This design was run with a modified .lib file in place of the original IHP SG13G2 PDK's. Gate delays, capacitances and power were changed (see the excerpt below), so these are not the results of the original IHP SG13G2. The PDK's .lef, .gds and wire RC files are unchanged.

`src/rtl/mem_access_unit_if.sv`:
```
// Bundles the CPU-side request/response handshake and the data-memory port of mem_access_unit.
// slave is the unit's view; master is the view of the CPU plus the attached memory.
`default_nettype none

interface mem_access_unit_if #(
    parameter int ENTRIES = 32
);
    localparam int AW = $clog2(ENTRIES);

    logic          req_valid;
    logic          req_ready;
    logic          req_we;
    logic [1:0]    req_size;
    logic          req_unsigned;
    logic [31:0]   req_addr;
    logic [31:0]   req_wdata;

    logic          resp_valid;
    logic          resp_ready;
    logic [31:0]   resp_rdata;
    logic          resp_err;

    logic          mem_rd;
    logic          mem_wr;
    logic [AW-1:0] mem_addr;
    logic [31:0]   mem_wdata;
    logic [31:0]   mem_rdata;

    modport slave (
        input  req_valid, req_we, req_size, req_unsigned, req_addr, req_wdata,
        output req_ready,
        output resp_valid, resp_rdata, resp_err,
        input  resp_ready,
        output mem_rd, mem_wr, mem_addr, mem_wdata,
        input  mem_rdata
    );

    modport master (
        output req_valid, req_we, req_size, req_unsigned, req_addr, req_wdata,
        input  req_ready,
        input  resp_valid, resp_rdata, resp_err,
        output resp_ready,
        input  mem_rd, mem_wr, mem_addr, mem_wdata,
        output mem_rdata
    );
endinterface

`default_nettype wire

```
`src/rtl/mem_access_unit.sv`:
```
// Byte/halfword/word load-store initiator for a big-endian, word-ported data memory.
// Define MEM_ACCESS_RMW_EN to build sub-word stores as read-modify-write; otherwise they are rejected.
`default_nettype none

module mem_access_unit #(
    parameter int ENTRIES = 32
) (
    input  wire logic           clk,
    input  wire logic           rst_n,
    mem_access_unit_if.slave    bus
);
    localparam int          AW       = $clog2(ENTRIES);
    localparam logic [31:0] ADDR_MAX = 32'(ENTRIES - 4);
`ifdef MEM_ACCESS_RMW_EN
    localparam logic        RMW_EN   = 1'b1;
`else
    localparam logic        RMW_EN   = 1'b0;
`endif

    typedef enum logic [1:0] {
        ST_IDLE = 2'b00,
        ST_RD   = 2'b01,
        ST_WR   = 2'b10,
        ST_RESP = 2'b11
    } state_t;

    state_t        state_r;
    logic [1:0]    size_r;
    logic [1:0]    off_r;
    logic          unsigned_r;
`ifdef MEM_ACCESS_RMW_EN
    logic          we_r;
    logic [15:0]   wdata_r;
`endif
    logic          mem_rd_r;
    logic          mem_wr_r;
    logic [AW-1:0] mem_addr_r;
    logic [31:0]   mem_wdata_r;
    logic          resp_valid_r;
    logic          resp_err_r;
    logic [31:0]   resp_rdata_r;
    logic          accept_err_s;

    // Rejection test applied to the live request at accept time, highest priority first.
    function automatic logic req_error(input logic [1:0] size, input logic [31:0] addr,
                                       input logic we);
        logic err;
        if (size == 2'b11) begin
            err = 1'b1;
        end else if ((size == 2'b01) && (addr[0] != 1'b0)) begin
            err = 1'b1;
        end else if ((size == 2'b10) && (addr[1:0] != 2'b00)) begin
            err = 1'b1;
        end else if (addr > ADDR_MAX) begin
            err = 1'b1;
        end else if (we && (size != 2'b10) && !RMW_EN) begin
            err = 1'b1;
        end else begin
            err = 1'b0;
        end
        return err;
    endfunction

    // Picks the addressed big-endian lane out of the memory word and extends it to 32 bits.
    function automatic logic [31:0] load_extend(input logic [31:0] word, input logic [1:0] size,
                                                input logic [1:0] off, input logic uns);
        logic [7:0]  b;
        logic [15:0] h;
        logic [31:0] r;
        case (off)
            2'd0:    b = word[31:24];
            2'd1:    b = word[23:16];
            2'd2:    b = word[15:8];
            default: b = word[7:0];
        endcase
        h = off[1] ? word[15:0] : word[31:16];
        case (size)
            2'b00:   r = uns ? {24'd0, b} : {{24{b[7]}}, b};
            2'b01:   r = uns ? {16'd0, h} : {{16{h[15]}}, h};
            default: r = word;
        endcase
        return r;
    endfunction

`ifdef MEM_ACCESS_RMW_EN
    // Replaces the target byte or halfword lane of the old word with the new store data.
    function automatic logic [31:0] store_merge(input logic [31:0] word, input logic [15:0] data,
                                                input logic [1:0] size, input logic [1:0] off);
        logic [31:0] r;
        case (size)
            2'b00: begin
                case (off)
                    2'd0:    r = {data[7:0], word[23:0]};
                    2'd1:    r = {word[31:24], data[7:0], word[15:0]};
                    2'd2:    r = {word[31:16], data[7:0], word[7:0]};
                    default: r = {word[31:8], data[7:0]};
                endcase
            end
            2'b01:   r = off[1] ? {word[31:16], data} : {data, word[15:0]};
            default: r = word;
        endcase
        return r;
    endfunction
`endif

    assign accept_err_s = req_error(bus.req_size, bus.req_addr, bus.req_we);

    // Transaction FSM; every memory strobe and response output is a register it owns.
    always_ff @(posedge clk or negedge rst_n) begin
        if (!rst_n) begin
            state_r      <= ST_IDLE;
            size_r       <= 2'b00;
            off_r        <= 2'b00;
            unsigned_r   <= 1'b0;
`ifdef MEM_ACCESS_RMW_EN
            we_r         <= 1'b0;
            wdata_r      <= 16'd0;
`endif
            mem_rd_r     <= 1'b0;
            mem_wr_r     <= 1'b0;
            mem_addr_r   <= '0;
            mem_wdata_r  <= 32'd0;
            resp_valid_r <= 1'b0;
            resp_err_r   <= 1'b0;
            resp_rdata_r <= 32'd0;
        end else begin
            case (state_r)
                ST_IDLE: begin
                    if (bus.req_valid) begin
                        size_r     <= bus.req_size;
                        off_r      <= bus.req_addr[1:0];
                        unsigned_r <= bus.req_unsigned;
`ifdef MEM_ACCESS_RMW_EN
                        we_r       <= bus.req_we;
                        wdata_r    <= bus.req_wdata[15:0];
`endif
                        if (accept_err_s) begin
                            state_r      <= ST_RESP;
                            resp_valid_r <= 1'b1;
                            resp_err_r   <= 1'b1;
                            resp_rdata_r <= 32'd0;
                        end else if (!bus.req_we || (bus.req_size != 2'b10)) begin
                            // Loads and sub-word stores both need the current word first.
                            state_r    <= ST_RD;
                            mem_rd_r   <= 1'b1;
                            mem_addr_r <= {bus.req_addr[AW-1:2], 2'b00};
                        end else begin
                            state_r     <= ST_WR;
                            mem_wr_r    <= 1'b1;
                            mem_addr_r  <= {bus.req_addr[AW-1:2], 2'b00};
                            mem_wdata_r <= bus.req_wdata;
                        end
                    end
                end
                ST_RD: begin
                    mem_rd_r <= 1'b0;
`ifdef MEM_ACCESS_RMW_EN
                    if (we_r) begin
                        state_r     <= ST_WR;
                        mem_wr_r    <= 1'b1;
                        mem_wdata_r <= store_merge(bus.mem_rdata, wdata_r, size_r, off_r);
                    end else
`endif
                    begin
                        state_r      <= ST_RESP;
                        mem_addr_r   <= '0;
                        resp_valid_r <= 1'b1;
                        resp_err_r   <= 1'b0;
                        resp_rdata_r <= load_extend(bus.mem_rdata, size_r, off_r, unsigned_r);
                    end
                end
                ST_WR: begin
                    state_r      <= ST_RESP;
                    mem_wr_r     <= 1'b0;
                    mem_addr_r   <= '0;
                    mem_wdata_r  <= 32'd0;
                    resp_valid_r <= 1'b1;
                    resp_err_r   <= 1'b0;
                    resp_rdata_r <= 32'd0;
                end
                ST_RESP: begin
                    if (bus.resp_ready) begin
                        state_r      <= ST_IDLE;
                        resp_valid_r <= 1'b0;
                        resp_err_r   <= 1'b0;
                        resp_rdata_r <= 32'd0;
                    end
                end
                default: begin
                    state_r      <= ST_IDLE;
                    mem_rd_r     <= 1'b0;
                    mem_wr_r     <= 1'b0;
                    mem_addr_r   <= '0;
                    mem_wdata_r  <= 32'd0;
                    resp_valid_r <= 1'b0;
                    resp_err_r   <= 1'b0;
                    resp_rdata_r <= 32'd0;
                end
            endcase
        end
    end

    assign bus.req_ready  = (state_r == ST_IDLE) && rst_n;
    assign bus.resp_valid = resp_valid_r;
    assign bus.resp_rdata = resp_rdata_r;
    assign bus.resp_err   = resp_err_r;
    assign bus.mem_rd     = mem_rd_r;
    assign bus.mem_wr     = mem_wr_r;
    assign bus.mem_addr   = mem_addr_r;
    assign bus.mem_wdata  = mem_wdata_r;

endmodule

`default_nettype wire

```
`src/flat_wrapper.sv`:
```
// flat-port wrapper written by rule: the top's interface ports become plain ports
module mem_access_unit_flat 
#(
    parameter int ENTRIES = 32
)
  (clk, rst_n, bus_req_valid, bus_req_we, bus_req_size, bus_req_unsigned, bus_req_addr, bus_req_wdata, bus_req_ready, bus_resp_valid, bus_resp_rdata, bus_resp_err, bus_resp_ready, bus_mem_rd, bus_mem_wr, bus_mem_addr, bus_mem_wdata, bus_mem_rdata);
  mem_access_unit_if #(.ENTRIES(ENTRIES)) bus_i ();
  input  wire logic clk;
  input  wire logic rst_n;
  input wire logic [$bits(bus_i.req_valid)-1:0] bus_req_valid;
  input wire logic [$bits(bus_i.req_we)-1:0] bus_req_we;
  input wire logic [$bits(bus_i.req_size)-1:0] bus_req_size;
  input wire logic [$bits(bus_i.req_unsigned)-1:0] bus_req_unsigned;
  input wire logic [$bits(bus_i.req_addr)-1:0] bus_req_addr;
  input wire logic [$bits(bus_i.req_wdata)-1:0] bus_req_wdata;
  output wire logic [$bits(bus_i.req_ready)-1:0] bus_req_ready;
  output wire logic [$bits(bus_i.resp_valid)-1:0] bus_resp_valid;
  output wire logic [$bits(bus_i.resp_rdata)-1:0] bus_resp_rdata;
  output wire logic [$bits(bus_i.resp_err)-1:0] bus_resp_err;
  input wire logic [$bits(bus_i.resp_ready)-1:0] bus_resp_ready;
  output wire logic [$bits(bus_i.mem_rd)-1:0] bus_mem_rd;
  output wire logic [$bits(bus_i.mem_wr)-1:0] bus_mem_wr;
  output wire logic [$bits(bus_i.mem_addr)-1:0] bus_mem_addr;
  output wire logic [$bits(bus_i.mem_wdata)-1:0] bus_mem_wdata;
  input wire logic [$bits(bus_i.mem_rdata)-1:0] bus_mem_rdata;
  assign bus_i.req_valid = bus_req_valid;
  assign bus_i.req_we = bus_req_we;
  assign bus_i.req_size = bus_req_size;
  assign bus_i.req_unsigned = bus_req_unsigned;
  assign bus_i.req_addr = bus_req_addr;
  assign bus_i.req_wdata = bus_req_wdata;
  assign bus_req_ready = bus_i.req_ready;
  assign bus_resp_valid = bus_i.resp_valid;
  assign bus_resp_rdata = bus_i.resp_rdata;
  assign bus_resp_err = bus_i.resp_err;
  assign bus_i.resp_ready = bus_resp_ready;
  assign bus_mem_rd = bus_i.mem_rd;
  assign bus_mem_wr = bus_i.mem_wr;
  assign bus_mem_addr = bus_i.mem_addr;
  assign bus_mem_wdata = bus_i.mem_wdata;
  assign bus_i.mem_rdata = bus_mem_rdata;
  mem_access_unit #(.ENTRIES(ENTRIES)) u_core (.clk(clk), .rst_n(rst_n), .bus(bus_i));
endmodule
```
`config.mk`:
```
export PLATFORM = ihp-sg13g2
export DESIGN_NAME = mem_access_unit_flat
export DESIGN_NICKNAME = d
export VERILOG_FILES = /design/src/rtl/mem_access_unit_if.sv /design/src/rtl/mem_access_unit.sv /design/src/flat_wrapper.sv
export SDC_FILE = /design/constraint.sdc
export NUM_CORES = 1
export LEC_CHECK = 0
export ABC_AREA = 1
export BUFFER_PORTS_ARGS = -buffer_cell sg13g2_buf_4
export CORE_ASPECT_RATIO = 1.2
export CORE_UTILIZATION = 56
export DETAILED_ROUTE_END_ITERATION = 6
export LIB_FILES = /design/modified/sg13g2_stdcell_typ_1p20V_25C.lib
export PLACE_DENSITY = 0.86
export SYNTH_ARGS = -nofsm -noshare
export SYNTH_HDL_FRONTEND = slang
export SYNTH_SLANG_ARGS = --single-unit
export TNS_END_PERCENT = 50
```
`constraint.sdc`:
```
create_clock -name clk -period 3.3 [get_ports clk]
set_input_delay 0.66 -clock clk [delete_from_list [all_inputs] [get_ports clk]]
set_output_delay 0.66 -clock clk [all_outputs]
set_load 0.02 [all_outputs]
```
`ihp-sg13g2_excerpts/config.mk`:
```
# Some lines of ihp-sg13g2/config.mk
# A value set with ?= is a default, which the design's own settings replace.
export DONT_USE_CELLS += \
sg13g2_lgcp_1 \
sg13g2_sighold \
sg13g2_slgcp_1 \
sg13g2_dfrbp_2
export IO_PLACER_V ?= Metal2
export IO_PLACER_H ?= Metal3
export CORE_MARGIN ?= 17.5
export PLACE_DENSITY ?= 0.65
export MIN_ROUTING_LAYER    ?= Metal2
export MAX_ROUTING_LAYER    ?= Metal5
```
`ihp-sg13g2_excerpts/tech.lef`:
```
# Some lines of ihp-sg13g2/lef/sg13g2_tech.lef
LAYER Metal2
  TYPE ROUTING ;
  DIRECTION VERTICAL ;
  PITCH 0.48 ;
  WIDTH 0.20 ;
END Metal2
LAYER Metal3
  TYPE ROUTING ;
  DIRECTION HORIZONTAL ;
  PITCH 0.42 ;
  WIDTH 0.20 ;
END Metal3
LAYER Metal4
  TYPE ROUTING ;
  DIRECTION VERTICAL ;
  PITCH 0.48 ;
  WIDTH 0.20 ;
END Metal4
LAYER Metal5
  TYPE ROUTING ;
  DIRECTION HORIZONTAL ;
  PITCH 0.42 ;
  WIDTH 0.20 ;
END Metal5
# Some lines of ihp-sg13g2/lef/sg13g2_stdcell.lef
SITE CoreSite
  CLASS CORE ;
  SIZE 0.48 BY 3.78 ;
END CoreSite
```
`ihp-sg13g2_excerpts/setRC.tcl`:
```
# Some lines of ihp-sg13g2/setRC.tcl
# Resistance in kohm and capacitance in pF, per um of wire. Final timing uses extracted values instead.
set_layer_rc -layer Metal2 -resistance 2.53519E-03 -capacitance 1.69121E-04
set_layer_rc -layer Metal3 -resistance 1.54329E-03 -capacitance 1.82832E-04
set_layer_rc -layer Metal4 -resistance 6.31424E-04 -capacitance 1.66454E-04
set_layer_rc -layer Metal5 -resistance 6.84051E-04 -capacitance 8.57431E-05
set_wire_rc -signal -resistance 2.07259E-03 -capacitance 1.73072E-04
set_wire_rc -clock -resistance 2.48603E-03 -capacitance 1.44812E-04
```
`ihp-sg13g2_excerpts/modified/cells.lib`:
```
/* modified .lib: these are not the original PDK's values */
/* An excerpt, not the whole library; the values are the modified ones that the flow read. It holds,
   for a selection of cell families, the type with the most instances after synthesis (run 1). Some
   cells of the worst setup path after synthesis (run 1) are included. Delay tables are given for
   some arcs of that path, cut to the rows and columns near its slews and loads. The other tables
   are samples, cut to their first index points. Everything else is left out. */
/* /design/modified/sg13g2_stdcell_typ_1p20V_25C.lib (modified) */
library (sg13g2_stdcell_typ_1p20V_25C) {
  delay_model : table_lookup;
  capacitive_load_unit (1,pf);
  leakage_power_unit : "1pW";
  time_unit : "1ns";
  voltage_unit : "1V";
  nom_voltage : 1.2;
  power_lut_template (POWER_7x7ds1) {
    variable_1 : input_transition_time;
    variable_2 : total_output_net_capacitance;
  }
  lu_table_template (TIMING_DELAY_7x7ds1) {
    variable_1 : input_net_transition;
    variable_2 : total_output_net_capacitance;
  }
  power_lut_template (passive_POWER_7x1ds1) {
    variable_1 : input_transition_time;
  }
  cell (sg13g2_a22oi_1) {
    area : 10.8486;
    cell_leakage_power : 244.402;
    pin (Y) {
      direction : "output";
      function : "!((A1*A2)+(B1*B2))";
      max_capacitance : 0.3;
      timing () {
        related_pin : "A1";
        timing_sense : negative_unate;
        timing_type : combinational;
        cell_rise (TIMING_DELAY_7x7ds1) {
          index_1 ("0.0186, 0.0966");
          index_2 ("0.001, 0.0234");
          values ( \
            "0.0778684, 0.267192", \
            "0.11812, 0.315153" \
          );
        }
      }
    }
    pin (A1) {
      direction : "input";
      capacitance : 0.00251392;
    }
    pin (A2) {
      direction : "input";
      capacitance : 0.00250751;
    }
    pin (B1) {
      direction : "input";
      capacitance : 0.00246067;
    }
    pin (B2) {
      direction : "input";
      capacitance : 0.00244247;
    }
  }
  cell (sg13g2_buf_1) {
    area : 7.2576;
    cell_leakage_power : 172.095;
    pin (X) {
      direction : "output";
      function : "A";
      max_capacitance : 0.3;
    }
    pin (A) {
      direction : "input";
      capacitance : 0.00219549;
    }
  }
  cell (sg13g2_buf_8) {
    area : 23.5872;
    pin (X) {
      direction : "output";
      function : "A";
      max_capacitance : 2.4;
      timing () {
        related_pin : "A";
        timing_sense : positive_unate;
        timing_type : combinational;
        cell_rise (TIMING_DELAY_7x7ds1) {
          index_1 ("0.0186, 0.0966, 0.174");
          index_2 ("0.001, 0.1872");
          values ( \
            "0.0681619, 0.157027", \
            "0.114288, 0.204588", \
            "0.144297, 0.236992" \
          );
        }
      }
    }
    pin (A) {
      direction : "input";
      capacitance : 0.00830881;
    }
  }
  cell (sg13g2_dfrbpq_1) {
    area : 48.9888;
    cell_leakage_power : 612.619;
    pin (Q) {
      direction : "output";
      function : "IQ";
      max_capacitance : 0.3;
      timing () {
        related_pin : "CLK";
        timing_sense : non_unate;
        timing_type : rising_edge;
        cell_rise (TIMING_DELAY_7x7ds1) {
          index_1 ("0.0186, 0.0966");
          index_2 ("0.001, 0.0234, 0.039");
          values ( \
            "0.262604, 0.372214, 0.444985", \
            "0.325723, 0.436299, 0.509265" \
          );
        }
      }
    }
    pin (CLK) {
      direction : "input";
      capacitance : 0.00227114;
      internal_power () {
        rise_power (passive_POWER_7x1ds1) {
          index_1 ("0.0186, 0.0966");
          values ( \
            "0.00961072, 0.00927463" \
          );
        }
      }
    }
    pin (D) {
      direction : "input";
      capacitance : 0.00116409;
    }
    pin (RESET_B) {
      direction : "input";
      capacitance : 0.00417106;
    }
    ff (IQ,IQN) {
      clear : "RESET_B'";
      clocked_on : "CLK";
      next_state : "D";
    }
  }
  cell (sg13g2_inv_1) {
    area : 5.4432;
    cell_leakage_power : 90.0946;
    pin (Y) {
      direction : "output";
      function : "!(A)";
      max_capacitance : 0.3;
      timing () {
        related_pin : "A";
        timing_sense : negative_unate;
        timing_type : combinational;
        cell_rise (TIMING_DELAY_7x7ds1) {
          index_1 ("0.0186, 0.0966");
          index_2 ("0.001, 0.0234");
          values ( \
            "0.0300245, 0.123949", \
            "0.0581568, 0.185973" \
          );
        }
      }
    }
    pin (A) {
      direction : "input";
      capacitance : 0.00289612;
    }
  }
  cell (sg13g2_nand2_1) {
    area : 7.2576;
    cell_leakage_power : 92.62;
    pin (Y) {
      direction : "output";
      function : "!(A*B)";
      max_capacitance : 0.3;
      timing () {
        related_pin : "B";
        timing_sense : negative_unate;
        timing_type : combinational;
        cell_fall (TIMING_DELAY_7x7ds1) {
          index_1 ("0.0186, 0.0966, 0.174");
          index_2 ("0.001, 0.0234");
          values ( \
            "0.0315548, 0.115358", \
            "0.053725, 0.148554", \
            "0.0665741, 0.176723" \
          );
        }
      }
      internal_power () {
        related_pin : "B";
        rise_power (POWER_7x7ds1) {
          index_1 ("0.0186, 0.0966, 0.174");
          index_2 ("0.001, 0.0234");
          values ( \
            "0.00249359, 0.0026822", \
            "0.00229858, 0.00250818", \
            "0.0024473, 0.00242935" \
          );
        }
      }
    }
    pin (A) {
      direction : "input";
      capacitance : 0.00245304;
    }
    pin (B) {
      direction : "input";
      capacitance : 0.0025314;
    }
  }
  cell (sg13g2_nand2_2) {
    area : 10.8864;
    pin (Y) {
      direction : "output";
      function : "!(A*B)";
      max_capacitance : 0.6;
      timing () {
        related_pin : "A";
        timing_sense : negative_unate;
        timing_type : combinational;
        cell_fall (TIMING_DELAY_7x7ds1) {
          index_1 ("0.0186, 0.0966");
          index_2 ("0.001, 0.0468");
          values ( \
            "0.0249831, 0.115638", \
            "0.0437978, 0.152897" \
          );
        }
      }
      timing () {
        related_pin : "B";
        timing_sense : negative_unate;
        timing_type : combinational;
        cell_fall (TIMING_DELAY_7x7ds1) {
          index_1 ("0.0186, 0.0966, 0.174");
          index_2 ("0.001, 0.0468");
          values ( \
            "0.0301858, 0.119867", \
            "0.0516199, 0.153138", \
            "0.0636537, 0.181533" \
          );
        }
      }
    }
    pin (A) {
      direction : "input";
      capacitance : 0.00475288;
    }
    pin (B) {
      direction : "input";
      capacitance : 0.00485616;
    }
  }
  cell (sg13g2_nand3_1) {
    area : 9.072;
    pin (Y) {
      direction : "output";
      function : "!(A*B*C)";
      max_capacitance : 0.3;
      timing () {
        related_pin : "A";
        timing_sense : negative_unate;
        timing_type : combinational;
        cell_fall (TIMING_DELAY_7x7ds1) {
          index_1 ("0.0186, 0.0966");
          index_2 ("0.001, 0.0234, 0.039");
          values ( \
            "0.0395366, 0.162219, 0.245975", \
            "0.0624785, 0.195373, 0.279607" \
          );
        }
      }
    }
    pin (A) {
      direction : "input";
      capacitance : 0.0024478;
    }
    pin (B) {
      direction : "input";
      capacitance : 0.00255807;
    }
    pin (C) {
      direction : "input";
      capacitance : 0.00253229;
    }
  }
  cell (sg13g2_nor2_1) {
    area : 7.2576;
    cell_leakage_power : 173.31;
    pin (Y) {
      direction : "output";
      function : "!(A+B)";
      max_capacitance : 0.3;
      internal_power () {
        related_pin : "B";
        rise_power (POWER_7x7ds1) {
          index_1 ("0.0186, 0.0966");
          index_2 ("0.001, 0.0234");
          values ( \
            "0.00242614, 0.00287993", \
            "0.00233554, 0.00260482" \
          );
        }
      }
    }
    pin (A) {
      direction : "input";
      capacitance : 0.00231092;
    }
    pin (B) {
      direction : "input";
      capacitance : 0.00221849;
    }
  }
  cell (sg13g2_nor2_2) {
    area : 10.8864;
    pin (Y) {
      direction : "output";
      function : "!(A+B)";
      max_capacitance : 0.3;
      timing () {
        related_pin : "A";
        timing_sense : negative_unate;
        timing_type : combinational;
        cell_rise (TIMING_DELAY_7x7ds1) {
          index_1 ("0.0186, 0.0966");
          index_2 ("0.001, 0.0234, 0.039");
          values ( \
            "0.036243, 0.0977068, 0.139435", \
            "0.0577099, 0.125946, 0.168407" \
          );
        }
      }
    }
    pin (A) {
      direction : "input";
      capacitance : 0.00441052;
    }
    pin (B) {
      direction : "input";
      capacitance : 0.00425928;
    }
  }
  cell (sg13g2_o21ai_1) {
    area : 9.072;
    cell_leakage_power : 127.906;
    pin (Y) {
      direction : "output";
      function : "!((A1+A2)*B1)";
      max_capacitance : 0.3;
      timing () {
        related_pin : "A1";
        timing_sense : negative_unate;
        timing_type : combinational;
        cell_rise (TIMING_DELAY_7x7ds1) {
          index_1 ("0.0186, 0.0966");
          index_2 ("0.001, 0.0234, 0.039");
          values ( \
            "0.0935781, 0.313078, 0.463378", \
            "0.133488, 0.358445, 0.509141" \
          );
        }
      }
    }
    pin (A1) {
      direction : "input";
      capacitance : 0.0028321;
    }
    pin (A2) {
      direction : "input";
      capacitance : 0.0028061;
    }
    pin (B1) {
      direction : "input";
      capacitance : 0.00269609;
    }
  }
  cell (sg13g2_tielo) {
    area : 7.2576;
    cell_leakage_power : 111.647;
    pin (L_LO) {
      direction : "output";
      function : "0";
    }
  }
}
```
# results with the modified .lib
-- The excerpt's cells in the synthesized netlist (run 1)
- cells by type (cell type ; count ; area of all instances (um2)):
    nand2_1 ; 184 ; 1335.4
    nand2_2 ; 86 ; 936.2
    dfrbpq_1 ; 78 ; 3821.1
    nand3_1 ; 72 ; 653.2
    nor2_1 ; 22 ; 159.7
    nor2_2 ; 20 ; 217.7
    inv_1 ; 13 ; 70.8
    buf_1 ; 12 ; 87.1
    a22oi_1 ; 10 ; 108.5
    o21ai_1 ; 9 ; 81.6
    buf_8 ; 5 ; 117.9
    tielo ; 1 ; 7.3
    types not in the excerpt (13) ; 54 ; 892.7
    total ; 566 ; 8489.2

-- Worst setup path after synthesis (run 1), arc by arc
Ideal clock, no wire load.
- path kind: input to register
- input arrival: 0.6600 ns
- arc by arc (cell type ; pins ; edge in and out ; slew at the input (ns) ; fanout ; load (pF) ; cell delay (ns)):
    nor2_2 ; A->Y ; fall->rise ; 0.0000 ; 1 ; 0.0026 ; 0.0355
    nand2_1 ; B->Y ; rise->fall ; 0.0245 ; 1 ; 0.0044 ; 0.0463
    nor2_2 ; A->Y ; fall->rise ; 0.0347 ; 1 ; 0.0051 ; 0.0521
    nand2_2 ; B->Y ; rise->fall ; 0.0385 ; 1 ; 0.0042 ; 0.0421
    nor2b_2 ; A->Y ; fall->rise ; 0.0260 ; 3 ; 0.0074 ; 0.0478
    nand3_1 ; A->Y ; rise->fall ; 0.0457 ; 3 ; 0.0088 ; 0.0913
    nor2b_2 ; A->Y ; fall->rise ; 0.0890 ; 1 ; 0.0084 ; 0.0677
    buf_8 ; A->X ; rise->rise ; 0.0596 ; 6 ; 0.0579 ; 0.1198
    buf_16 ; A->X ; rise->rise ; 0.0530 ; 10 ; 0.0483 ; 0.1000
    nand2_2 ; A->Y ; rise->fall ; 0.0335 ; 1 ; 0.0024 ; 0.0315
    nand2_1 ; B->Y ; fall->rise ; 0.0209 ; 1 ; 0.0012 ; 0.0249
- arrival: 1.3191 ns
- required time: 3.1050 ns
- path slack: 1.7860 ns

# results with the modified .lib
==> impl_metrics.env, run 1 <==
export IMPL_startpoint_type="flip-flop"
export IMPL_final_cells=773
export IMPL_dp_cells=754
export IMPL_drt_metal2_wl_mm=10.6
export IMPL_ys_seq_area_frac=0.450
export IMPL_synthXorXnorAreaFrac=0
export IMPL_grt_max_degree=17
export IMPL_max_freq_ghz=0.517
export IMPL_status="complete, but fails checks"
export IMPL_fin_crit_sh=0.586
export IMPL_design_area_um2=11100
export IMPL_violations="max-fanout violations"
export IMPL_grt_pass1_vias=4347
export IMPL_critPathSlowestCell="dfrbpq_1"
export IMPL_die_y_um=170
export IMPL_synth_compound_area_frac=0.0316
export IMPL_critPathKind="flip-flop to flip-flop"
export IMPL_reg2reg_from="u_core.off_r[1]"
export IMPL_path_cells="inv_8, buf_1, nand2_2, nand2_1, nand2_1, nand3_1, nand3_1, buf_1, buf_1, nand3_1, nand2_1, nand2_2"
export IMPL_cts_tree="done"
export IMPL_clk_latency_ns=0.41
export IMPL_crit_start="u_core.off_r[1]"
export IMPL_dieArea_um2=25000
export IMPL_synth_mux_area_frac=0
export IMPL_ir_worst_vdd_mv=6.42
export IMPL_grt_overflow_total=0
export IMPL_numCtsBuffers=17
export IMPL_num_vias=4319
export IMPL_path_max_fanout=8
export IMPL_antenna_found_initial=0
export IMPL_diodes=0
export IMPL_end_kind="flip-flop"
export IMPL_synth_comb_area_leader="simple AND/OR/NAND/NOR gates"
export IMPL_setup_slack_ns=1.37
export IMPL_power_density_nw_per_um2=299
export IMPL_layout_nets=877
export IMPL_clkTransAtPathRegs_ns=0.04
export IMPL_ys_warnings_count=1
export IMPL_viasPerCell=5.59
export IMPL_arrival_ns=2.16
export IMPL_hpwl_mm=16.6
export IMPL_min_path_type="primary input to flip-flop"
export IMPL_hold_buffers=0
export IMPL_dpl_instance_area_um2=10600
export IMPL_p_leak_nw=548
export IMPL_place_gp_congestion=0.562
export IMPL_final_cell_mix="nand2_1, buf_4, nand2_2, dfrbpq_1, nand3_1"
export IMPL_rsz0062_at_grt="no"
export IMPL_dr_wl_metal4_um=755
export IMPL_grt_pass1_wl_mm=29.8
export IMPL_setup_tns_ns=0
export IMPL_drtAntennaViolNets=0
export IMPL_route_detailed_drc=0
export IMPL_syn2layout_area_growth_pct=30.3
export IMPL_cts_root_buf="buf_4"
export IMPL_start_util=0.574
export IMPL_fp_coreArea_um2=14800
export IMPL_drv_fanout=1
export IMPL_drt_total_wl_mm=19.3
export IMPL_slew_viol_final=0
export IMPL_critPathRequiredTime_ns=3.53
export IMPL_hold_ws_ns=0.432
export IMPL_syn_inst=566
export IMPL_critical_path_max_stage_delay_ns=0.50
export IMPL_track_usage=0.106
export IMPL_clock_sinks=78
export IMPL_post_cts_resize_count=0
export IMPL_firstDrtPassIters=5
export IMPL_postCtsSetupBuffers=0
export IMPL_die_w_um=147
export IMPL_hp_start="bus_req_wdata[11]"
export IMPL_tapCellCount=0
export IMPL_io_pins=178
export IMPL_synth_avg_cell_area_um2=15.0
export IMPL_skew_ns=0.00671
export IMPL_synth_simple_area_share=0.412
export IMPL_dp_slack_ns=1.14
export IMPL_setup_violations_final=0
export IMPL_finalHoldViolCount=0
export IMPL_ys_seq_elements=78
export IMPL_io_buffer_count=175
export IMPL_worst_pin_slew_ns=0.385
export IMPL_drt_iter0_markers=340
export IMPL_clockBufferDepth=2
export IMPL_cap_violations=0
export IMPL_std_cell_rows=35
export IMPL_yosysUniqueCellTypes=25
export IMPL_syn_area_um2=8490
export IMPL_final_common_cell="nand2_1"
export IMPL_wl_metal3_mm=7.91
export IMPL_wl_per_cell_um=24.9
export IMPL_maxSlewHeadroom=0.847
export IMPL_cts_htree_levels=4
export IMPL_drive_gt1_frac=0.402
export IMPL_period_needed_ns=1.93
[worst max-delay path, delay by kind of cell, from the launching register on]
family	cells	cell delay (ns)
AND/OR/NAND/NOR	8	0.51
flip-flops	1	0.50
buffers and inverters	4	0.74
[per-layer routing]
layer | global-route usage | share of wire | vias to the layer above
Metal4 | 0.000185 | 0.039 | 2
Metal3 | 0.152 | 0.41 | 151
Metal5 | 0 | 0.00016 | -
Metal2 | 0.289 | 0.55 | 1906
Metal1 | - | - | 2260
[synthesized netlist by cell type (all sizes together)]
master / n / area [um^2]
dfrbpq: 78 / 3820
a21oi: 8 / 78.0
nor2: 42 / 377
nand3: 72 / 653
nand4: 1 / 10.9
nor2b: 9 / 88.9
o21ai: 9 / 81.6
buf: 36 / 737
inv: 21 / 154
nand2b: 4 / 36.3
nand3b: 5 / 63.5
a22oi: 10 / 108
nand2: 270 / 2270
tielo: 1 / 7.26
[metrics by stage]
stage | util | power [W]
global route | 0.747 | 0.00348
detailed placement | 0.720 | 0.00260
floorplan | - | 0.00228
finish | 0.747 | 0.00331
global placement | 0.720 | 0.00257
CTS | 0.747 | 0.00332
[sequential cells by signal, indices dropped and copies added (netlist names), 2 cells and up]
name	cells
u_core.off_r	2
u_core.bus.mem_wdata	32
u_core.size_r	2
u_core.bus.mem_addr	3
u_core.state_r	2
u_core.bus.resp_rdata	32
[logic make-up after synthesis]
kind of cell | after synthesis
buffers and inverters | 57
DFF | 78
AOI/OAI and AO/OA | 27
other | 1
and+or+nand+nor | 403
[where the power goes]
| part | switching (W) | total, W | internal [W] |
|---|---|---|---|
| Sequential | 0.000101 | 0.00144 | 0.00134 |
| Clock | 0.000222 | 0.000719 | 0.000496 |
| Combinational | 0.000586 | 0.00115 | 0.000564 |
| Total | 0.000909 | 0.00331 | 0.00240 |
[worst paths after layout]
kind,endpoint,slack [ns],cells after the start
setup / recovery,u_core.bus.resp_rdata[19],1.37,12
max in group asynchronous,u_core.bus.resp_rdata[13],1.55,5
hold / removal,u_core.bus.mem_wdata[11],0.43,3
hold reg to reg,u_core.bus.mem_wdata[3],0.43,2
setup reg to reg,u_core.bus.resp_rdata[19],1.37,12
min in group asynchronous,u_core.bus.resp_rdata[11],0.80,2
[final cells by class]
cell class	instances	area, um^2
tie	2	14.5
sequential	78	3820
multi-input combinational	430	3770
fill	656	3740
inverter	21	154
clock buffer	19	410
timing repair buffer	223	2890
(Power assumes the default switching activity.)
==> inputs of run 2 (changes only) <==
Settings changed: ABC_AREA 1 to 0, CORE_UTILIZATION 56 to 52, PLACE_DENSITY 0.86 to 0.8.
Clock period 3.3 ns to 1.8 ns, I/O delays scaled along.
# results with the modified .lib
==> run 2 against run 1 <==
  * The run still ends with max-fanout violations unresolved
  * Final cell count is 1.6% higher
  * Sequential cell count stayed put
  * Non-clock buffer count is 42 higher
  * First-iteration DRC count is 4.1% higher
  * Clock-buffer cell count stayed put
  * Worst hold slack worse by 0.28 ns
  * Largest power group unchanged
  * Highest routed layer unchanged
==> impl_metrics.env, run 2 <==
export IMPL_status="complete, but fails checks"
export IMPL_violations="max-fanout violations"
export IMPL_drt_iter0_markers=354
export IMPL_firstDrtPassIters=5
export IMPL_drt_total_wl_mm=21.8
export IMPL_multiInputGateArea_um2=3860
export IMPL_path_max_fanout=8
export IMPL_drtAntennaViolNets=0
export IMPL_clk_latency_ns=0.41
export IMPL_tapCellCount=0
export IMPL_numCtsBuffers=17
export IMPL_cap_violations=0
export IMPL_cts_tree="done"
export IMPL_worst_pin_slew_ns=0.470
export IMPL_dieArea_um2=26900
export IMPL_slew_viol_final=0
export IMPL_synth_ff_type="dfrbpq_1"
export IMPL_power_frac_clock=0.202
export IMPL_hpwl_mm=18.3
export IMPL_clkTransAtPathRegs_ns=0.04
export IMPL_die_y_um=176
export IMPL_yosysTopAreaCell="dfrbpq_1"
export IMPL_skew_ns=0.00761
export IMPL_seq_area_um2=3820
export IMPL_yosysUniqueCellTypes=33
export IMPL_path_cells="buf_1, nor2_2, and2_1, buf_4"
export IMPL_p_comb_frac=0.361
export IMPL_setup_violations_final=0
export IMPL_clockBufferDepth=2
export IMPL_arrival_ns=1.36
export IMPL_synth_common_cells="o21ai_1, nand2_1, dfrbpq_1, nand3_1, nor2b_1"
export IMPL_p_int_w=0.00481
export IMPL_setup_slack_ns=0.0813
export IMPL_syn_area_um2=8630
export IMPL_cpLargestDelayFamily="flip-flops"
export IMPL_critPathSlowestCell="dfrbpq_1"
export IMPL_drive_gt1_frac=0.288
export IMPL_std_cell_rows=36
export IMPL_route_detailed_drc=0
export IMPL_critPathRequiredTime_ns=1.44
export IMPL_io_buffer_count=175
export IMPL_design_area_um2=11500
export IMPL_io_pins=178
export IMPL_path_buf_inv=2
export IMPL_layout_nets=889
export IMPL_ys_warnings_count=1
export IMPL_die_w_um=153
export IMPL_ys_seq_elements=78
export IMPL_max_freq_ghz=0.582
export IMPL_track_usage=0.110
export IMPL_rsz0062_at_grt="yes"
export IMPL_clock_sinks=78
export IMPL_fp_coreArea_um2=15900
export IMPL_grt_pass1_wl_mm=33.6
export IMPL_dpl_instance_area_um2=11000
export IMPL_p_leak_nw=643
export IMPL_p_total_w=0.00652
export IMPL_cts_root_buf="buf_4"
export IMPL_maxSlewHeadroom=0.813
export IMPL_period_needed_ns=1.72
export IMPL_syn_inst=554
export IMPL_switching_power_w=0.00170
export IMPL_final_common_cell="buf_4"
export IMPL_drv_fanout=1
export IMPL_dp_slack_ns=-0.0109
export IMPL_ys_seq_area_frac=0.443
export IMPL_ir_worst_vdd_mv=9.03
export IMPL_grt_max_degree=17
export IMPL_synth_avg_cell_area_um2=15.6
export IMPL_critPathKind="flip-flop to output pin"
export IMPL_fin_crit_sh=0.955
export IMPL_startpoint_type="flip-flop"
export IMPL_yosysMostFrequentCell="o21ai_1"
export IMPL_critical_path_max_stage_delay_ns=0.35
export IMPL_viasPerCell=6.18
export IMPL_syn2layout_area_growth_pct=33.0
export IMPL_power_density_nw_per_um2=568
export IMPL_grt_overflow_total=0
export IMPL_grt_pass1_vias=4783
export IMPL_min_path_type="primary input to flip-flop"
export IMPL_num_vias=4852
export IMPL_finalHoldViolCount=0
export IMPL_antenna_found_initial=0
export IMPL_power_frac_seq=0.436
export IMPL_diodes=0
export IMPL_hold_ws_ns=0.155
export IMPL_start_util=0.542
export IMPL_cts_htree_levels=4
export IMPL_end_kind="output pin"
export IMPL_fill_cells=725
export IMPL_final_cell_mix="buf_4, o21ai_1, nand2_1, dfrbpq_1, nand3_1"
export IMPL_setup_tns_ns=0
export IMPL_synth_top_cell_area_share=0.443
export IMPL_place_gp_congestion=0.548
export IMPL_yosys_top_cells_area="dfrbpq_1, o21ai_1, nand3_1"
export IMPL_wl_per_cell_um=27.8
export IMPL_switching_share=0.261
==> run 2: cell types whose count changed in the layout (fill, tap and decap cells not counted), sizes merged, moves of 11 or more <==
| cell | previous run | this run |
|---|---|---|
| inv | 21 | 6 |
| a21oi | 8 | 34 |
| nand2b | 4 | 15 |
| buf | 242 | 284 |
| nand2 | 270 | 84 |
| o21ai | 9 | 105 |
| nor2b | 9 | 38 |
| mux2 | 0 | 12 |
| nor2 | 42 | 11 |
==> run 2: worst paths after layout <==
| path | slack, ns | startpoint | endpoint | cells after the start |
|---|---|---|---|---|
| worst max-delay path | 0.08 | u_core.state_r[1] | bus_req_ready | 4 |
| worst min-delay path | 0.15 | bus_req_wdata[17] | u_core.bus.mem_wdata[17] | 3 |
| worst max register to register | 0.13 | u_core.state_r[1] | u_core.bus.mem_wdata[7] | 8 |
| worst min register to register | 0.46 | u_core.bus.resp_rdata[28] | u_core.bus.resp_rdata[28] | 2 |
| max in group asynchronous | 0.93 | rst_n | u_core.bus.mem_wdata[21] | 3 |
| min in group asynchronous | 0.24 | rst_n | u_core.bus.mem_wdata[29] | 1 |
==> run 2: worst min-delay path, delay by kind of cell <==
kind	cells	cell delay, ns
buffers and inverters	1	0.07
and+or+nand+nor	2	0.08
==> run 2: area by class of cell <==
cell class                 count  share of cell area
multi-input combinational    415               0.336
sequential                    78               0.333
timing repair buffer         265               0.290
clock buffer                  19              0.0357
inverter                       6             0.00395
tie                            2             0.00126
==> run 2: per-layer routing <==
metal,vias up,GRT usage,wire length (um)
Metal1,2436,-,-
Metal2,2224,0.306,11900
Metal5,-,0,6
Metal4,4,0.00309,1040
Metal3,188,0.153,8900
==> run 2: what timing repair did <==
action                                  4_1_cts  5_1_grt
setup buffers                                 0        2
hold buffers                                  0        0
endpoints found under the setup margin        0       15
resized for setup                             0        4
==> run 2: logic make-up (layout without fill, tap and decap cells) <==
group                  count (synthesis)  in the layout  share of synthesized area
buffers and inverters                 60            290                      0.110
AO/OA/AOI/OAI                        151            151                      0.162
other                                  1              2                   0.000841
multiplexers                          13             13                     0.0298
AND/OR/NAND/NOR                      251            251                      0.254
flip-flops                            78             78                      0.443
==> run 2: power groups by stage <==
stage	clock network [W]	logic [W]	registers, W
after detailed placement	0	0.00233	0.00287
after CTS	0.00134	0.00235	0.00284
after global routing	0.00142	0.00254	0.00289
after global placement	0	0.00227	0.00286
final	0.00132	0.00236	0.00284
after floorplan	0	0.00116	0.00301
==> run 2: metrics by stage <==
step / utilization / std cells
CTS: 0.719 / 783
global placement: 0.693 / 764
global route: 0.720 / 785
finish: 0.720 / 785
floorplan: - / 555
detailed placement: 0.693 / 764
==> inputs of run 3 (changes only) <==
Settings changed: SETUP_SLACK_MARGIN set to 0.1.
# results with the modified .lib
==> run 3 against run 2 <==
  * Highest routed layer unchanged
  * Global-route usage barely moved
  * Core utilization rose by 0.31 points
  * Wire length rose by 0.39%
  * The flow still finishes with violations (max-fanout violations)
  * Final cell count rose by 0.25%
  * Die area did not move
  * First-iteration DRC count fell by 3.7%
  * Clock skew barely moved
==> impl_metrics.env, run 3 (same netlist as run 2, synthesis figures left out) <==
export IMPL_antenna_found_initial=0
export IMPL_period_needed_ns=1.59
export IMPL_dieArea_um2=26900
export IMPL_holdPathStages=3
export IMPL_path_max_fanout=8
export IMPL_p_int_w=0.00484
export IMPL_syn2layout_area_growth_pct=33.6
export IMPL_final_cell_mix="buf_4, o21ai_1, nand2_1, dfrbpq_1, nand3_1"
export IMPL_wl_per_cell_um=27.8
export IMPL_power_frac_seq=0.435
export IMPL_dpl_instance_area_um2=11000
export IMPL_route_detailed_drc=0
export IMPL_startpoint_type="flip-flop"
export IMPL_clk_latency_ns=0.41
export IMPL_diodes=0
export IMPL_p_leak_nw=640
export IMPL_start_util=0.542
export IMPL_arrival_ns=1.79
export IMPL_rsz0062_at_grt="yes"
export IMPL_grt_max_degree=17
export IMPL_drv_fanout=1
export IMPL_hold_buffers=0
export IMPL_path_cells="mux4_1, nand2_1, a21oi_2, buf_1, a21oi_1, o21ai_1"
export IMPL_setup_violations_final=0
export IMPL_cp_depth=6
export IMPL_fp_coreArea_um2=15900
export IMPL_place_gp_congestion=0.548
export IMPL_numCtsBuffers=17
export IMPL_drive_gt1_frac=0.299
export IMPL_p_comb_frac=0.363
export IMPL_hpwl_mm=18.3
export IMPL_drtAntennaViolNets=0
export IMPL_switching_share=0.261
export IMPL_critical_path_max_stage_delay_ns=0.37
export IMPL_design_area_um2=11500
export IMPL_r2r_cells=6
export IMPL_fin_crit_sh=0.886
export IMPL_cts_root_buf="buf_4"
export IMPL_firstDrtPassIters=4
export IMPL_finalHoldViolCount=0
export IMPL_path_buf_inv=1
export IMPL_power_density_nw_per_um2=568
export IMPL_drt_iter0_markers=341
export IMPL_die_w_um=153
export IMPL_status="complete, but fails checks"
export IMPL_grt_pass1_vias=4784
export IMPL_layout_nets=891
export IMPL_critPathKind="flip-flop to flip-flop"
export IMPL_violations="max-fanout violations"
export IMPL_track_usage=0.111
export IMPL_maxSlewHeadroom=0.850
export IMPL_cpLargestDelayFamily="compound AO/OA/AOI/OAI gates"
export IMPL_std_cell_rows=36
export IMPL_final_util=0.723
export IMPL_tapCellCount=0
export IMPL_clock_sinks=78
export IMPL_max_freq_ghz=0.627
export IMPL_cts_tree="done"
export IMPL_drt_total_wl_mm=21.9
export IMPL_clkTransAtPathRegs_ns=0.04
export IMPL_min_path_type="primary input to flip-flop"
export IMPL_io_pins=178
export IMPL_grt_pass1_wl_mm=33.6
export IMPL_ir_worst_vdd_mv=9.50
export IMPL_worst_pin_slew_ns=0.377
export IMPL_critPathRequiredTime_ns=1.99
export IMPL_switching_power_w=0.00171
export IMPL_io_buffer_count=175
export IMPL_viasPerCell=6.19
export IMPL_skew_ns=0.00753
export IMPL_power_frac_clock=0.201
export IMPL_cap_violations=0
export IMPL_clockBufferDepth=2
export IMPL_critPathSlowestCell="dfrbpq_2"
export IMPL_end_kind="flip-flop"
export IMPL_die_y_um=176
export IMPL_slew_viol_final=0
export IMPL_cts_htree_levels=4
export IMPL_final_common_cell="buf_4"
export IMPL_grt_overflow_total=0
export IMPL_num_vias=4871
-- run 3: worst register-to-register path, stage delays in order, from the launching register on --
cell      delay, ns
dfrbpq_2       0.37
mux4_1         0.27
nand2_1        0.08
a21oi_2        0.16
buf_1          0.19
a21oi_1        0.19
o21ai_1        0.11
-- run 3: stage by stage --
stage	instances	setup slack (ns)	TNS (ns)	hold slack, ns	total power (W)
floorplan	555	0.286	0	0.467	0.00417
global placement	764	0.0497	0	0.442	0.00513
detailed placement	764	-0.0109	-0.0139	0.446	0.00520
CTS	783	0.0994	0	0.137	0.00654
global route	787	0.106	0	0.113	0.00688
finish	787	0.205	0	0.154	0.00655
-- run 3: worst paths after layout --
path | start | endpoint | slack, ns
worst max register to register | u_core.off_r[0] | u_core.bus.resp_rdata[26] | 0.21
max in group asynchronous | rst_n | u_core.bus.mem_wdata[21] | 0.93
min in group asynchronous | rst_n | u_core.bus.mem_wdata[29] | 0.24
worst min-delay path | bus_req_wdata[17] | u_core.bus.mem_wdata[17] | 0.15
worst min register to register | u_core.bus.resp_rdata[28] | u_core.bus.resp_rdata[28] | 0.46
worst max-delay path | u_core.off_r[0] | u_core.bus.resp_rdata[26] | 0.21
-- run 3: timing repair --
action	4_1_cts	5_1_grt
setup buffers	0	4
pin swaps	0	1
hold endpoints to repair	0	0
setup endpoints to repair	2	47
gates resized for setup	3	9
-- run 3: routing by layer --
| layer | GRT usage | up-vias | share of wire | wire length, um |
|---|---|---|---|---|
| Metal3 | 0.153 | 198 | 0.41 | 8920 |
| Metal5 | 0 | - | 0.000091 | 2 |
| Metal4 | 0.00378 | 2 | 0.054 | 1190 |
| Metal1 | - | 2441 | - | - |
| Metal2 | 0.306 | 2230 | 0.54 | 11800 |
-- run 3: power by group through the flow --
stage               Sequential, W  Combinational, W  Clock, W
floorplan                 0.00301           0.00116         0
global placement          0.00286           0.00227         0
detailed placement        0.00287           0.00233         0
CTS                       0.00284           0.00235   0.00134
global route              0.00290           0.00256   0.00142
finish                    0.00285           0.00238   0.00132
-- run 3: layout make-up --
type / instances / area [um^2]
flip-flops and latches: 78 / 3830
repair buffers: 267 / 3370
tie cells: 2 / 14.5
clock buffers: 19 / 410
fillers: 718 / 4410
inverters: 6 / 45.4
multi-input cells: 415 / 3860
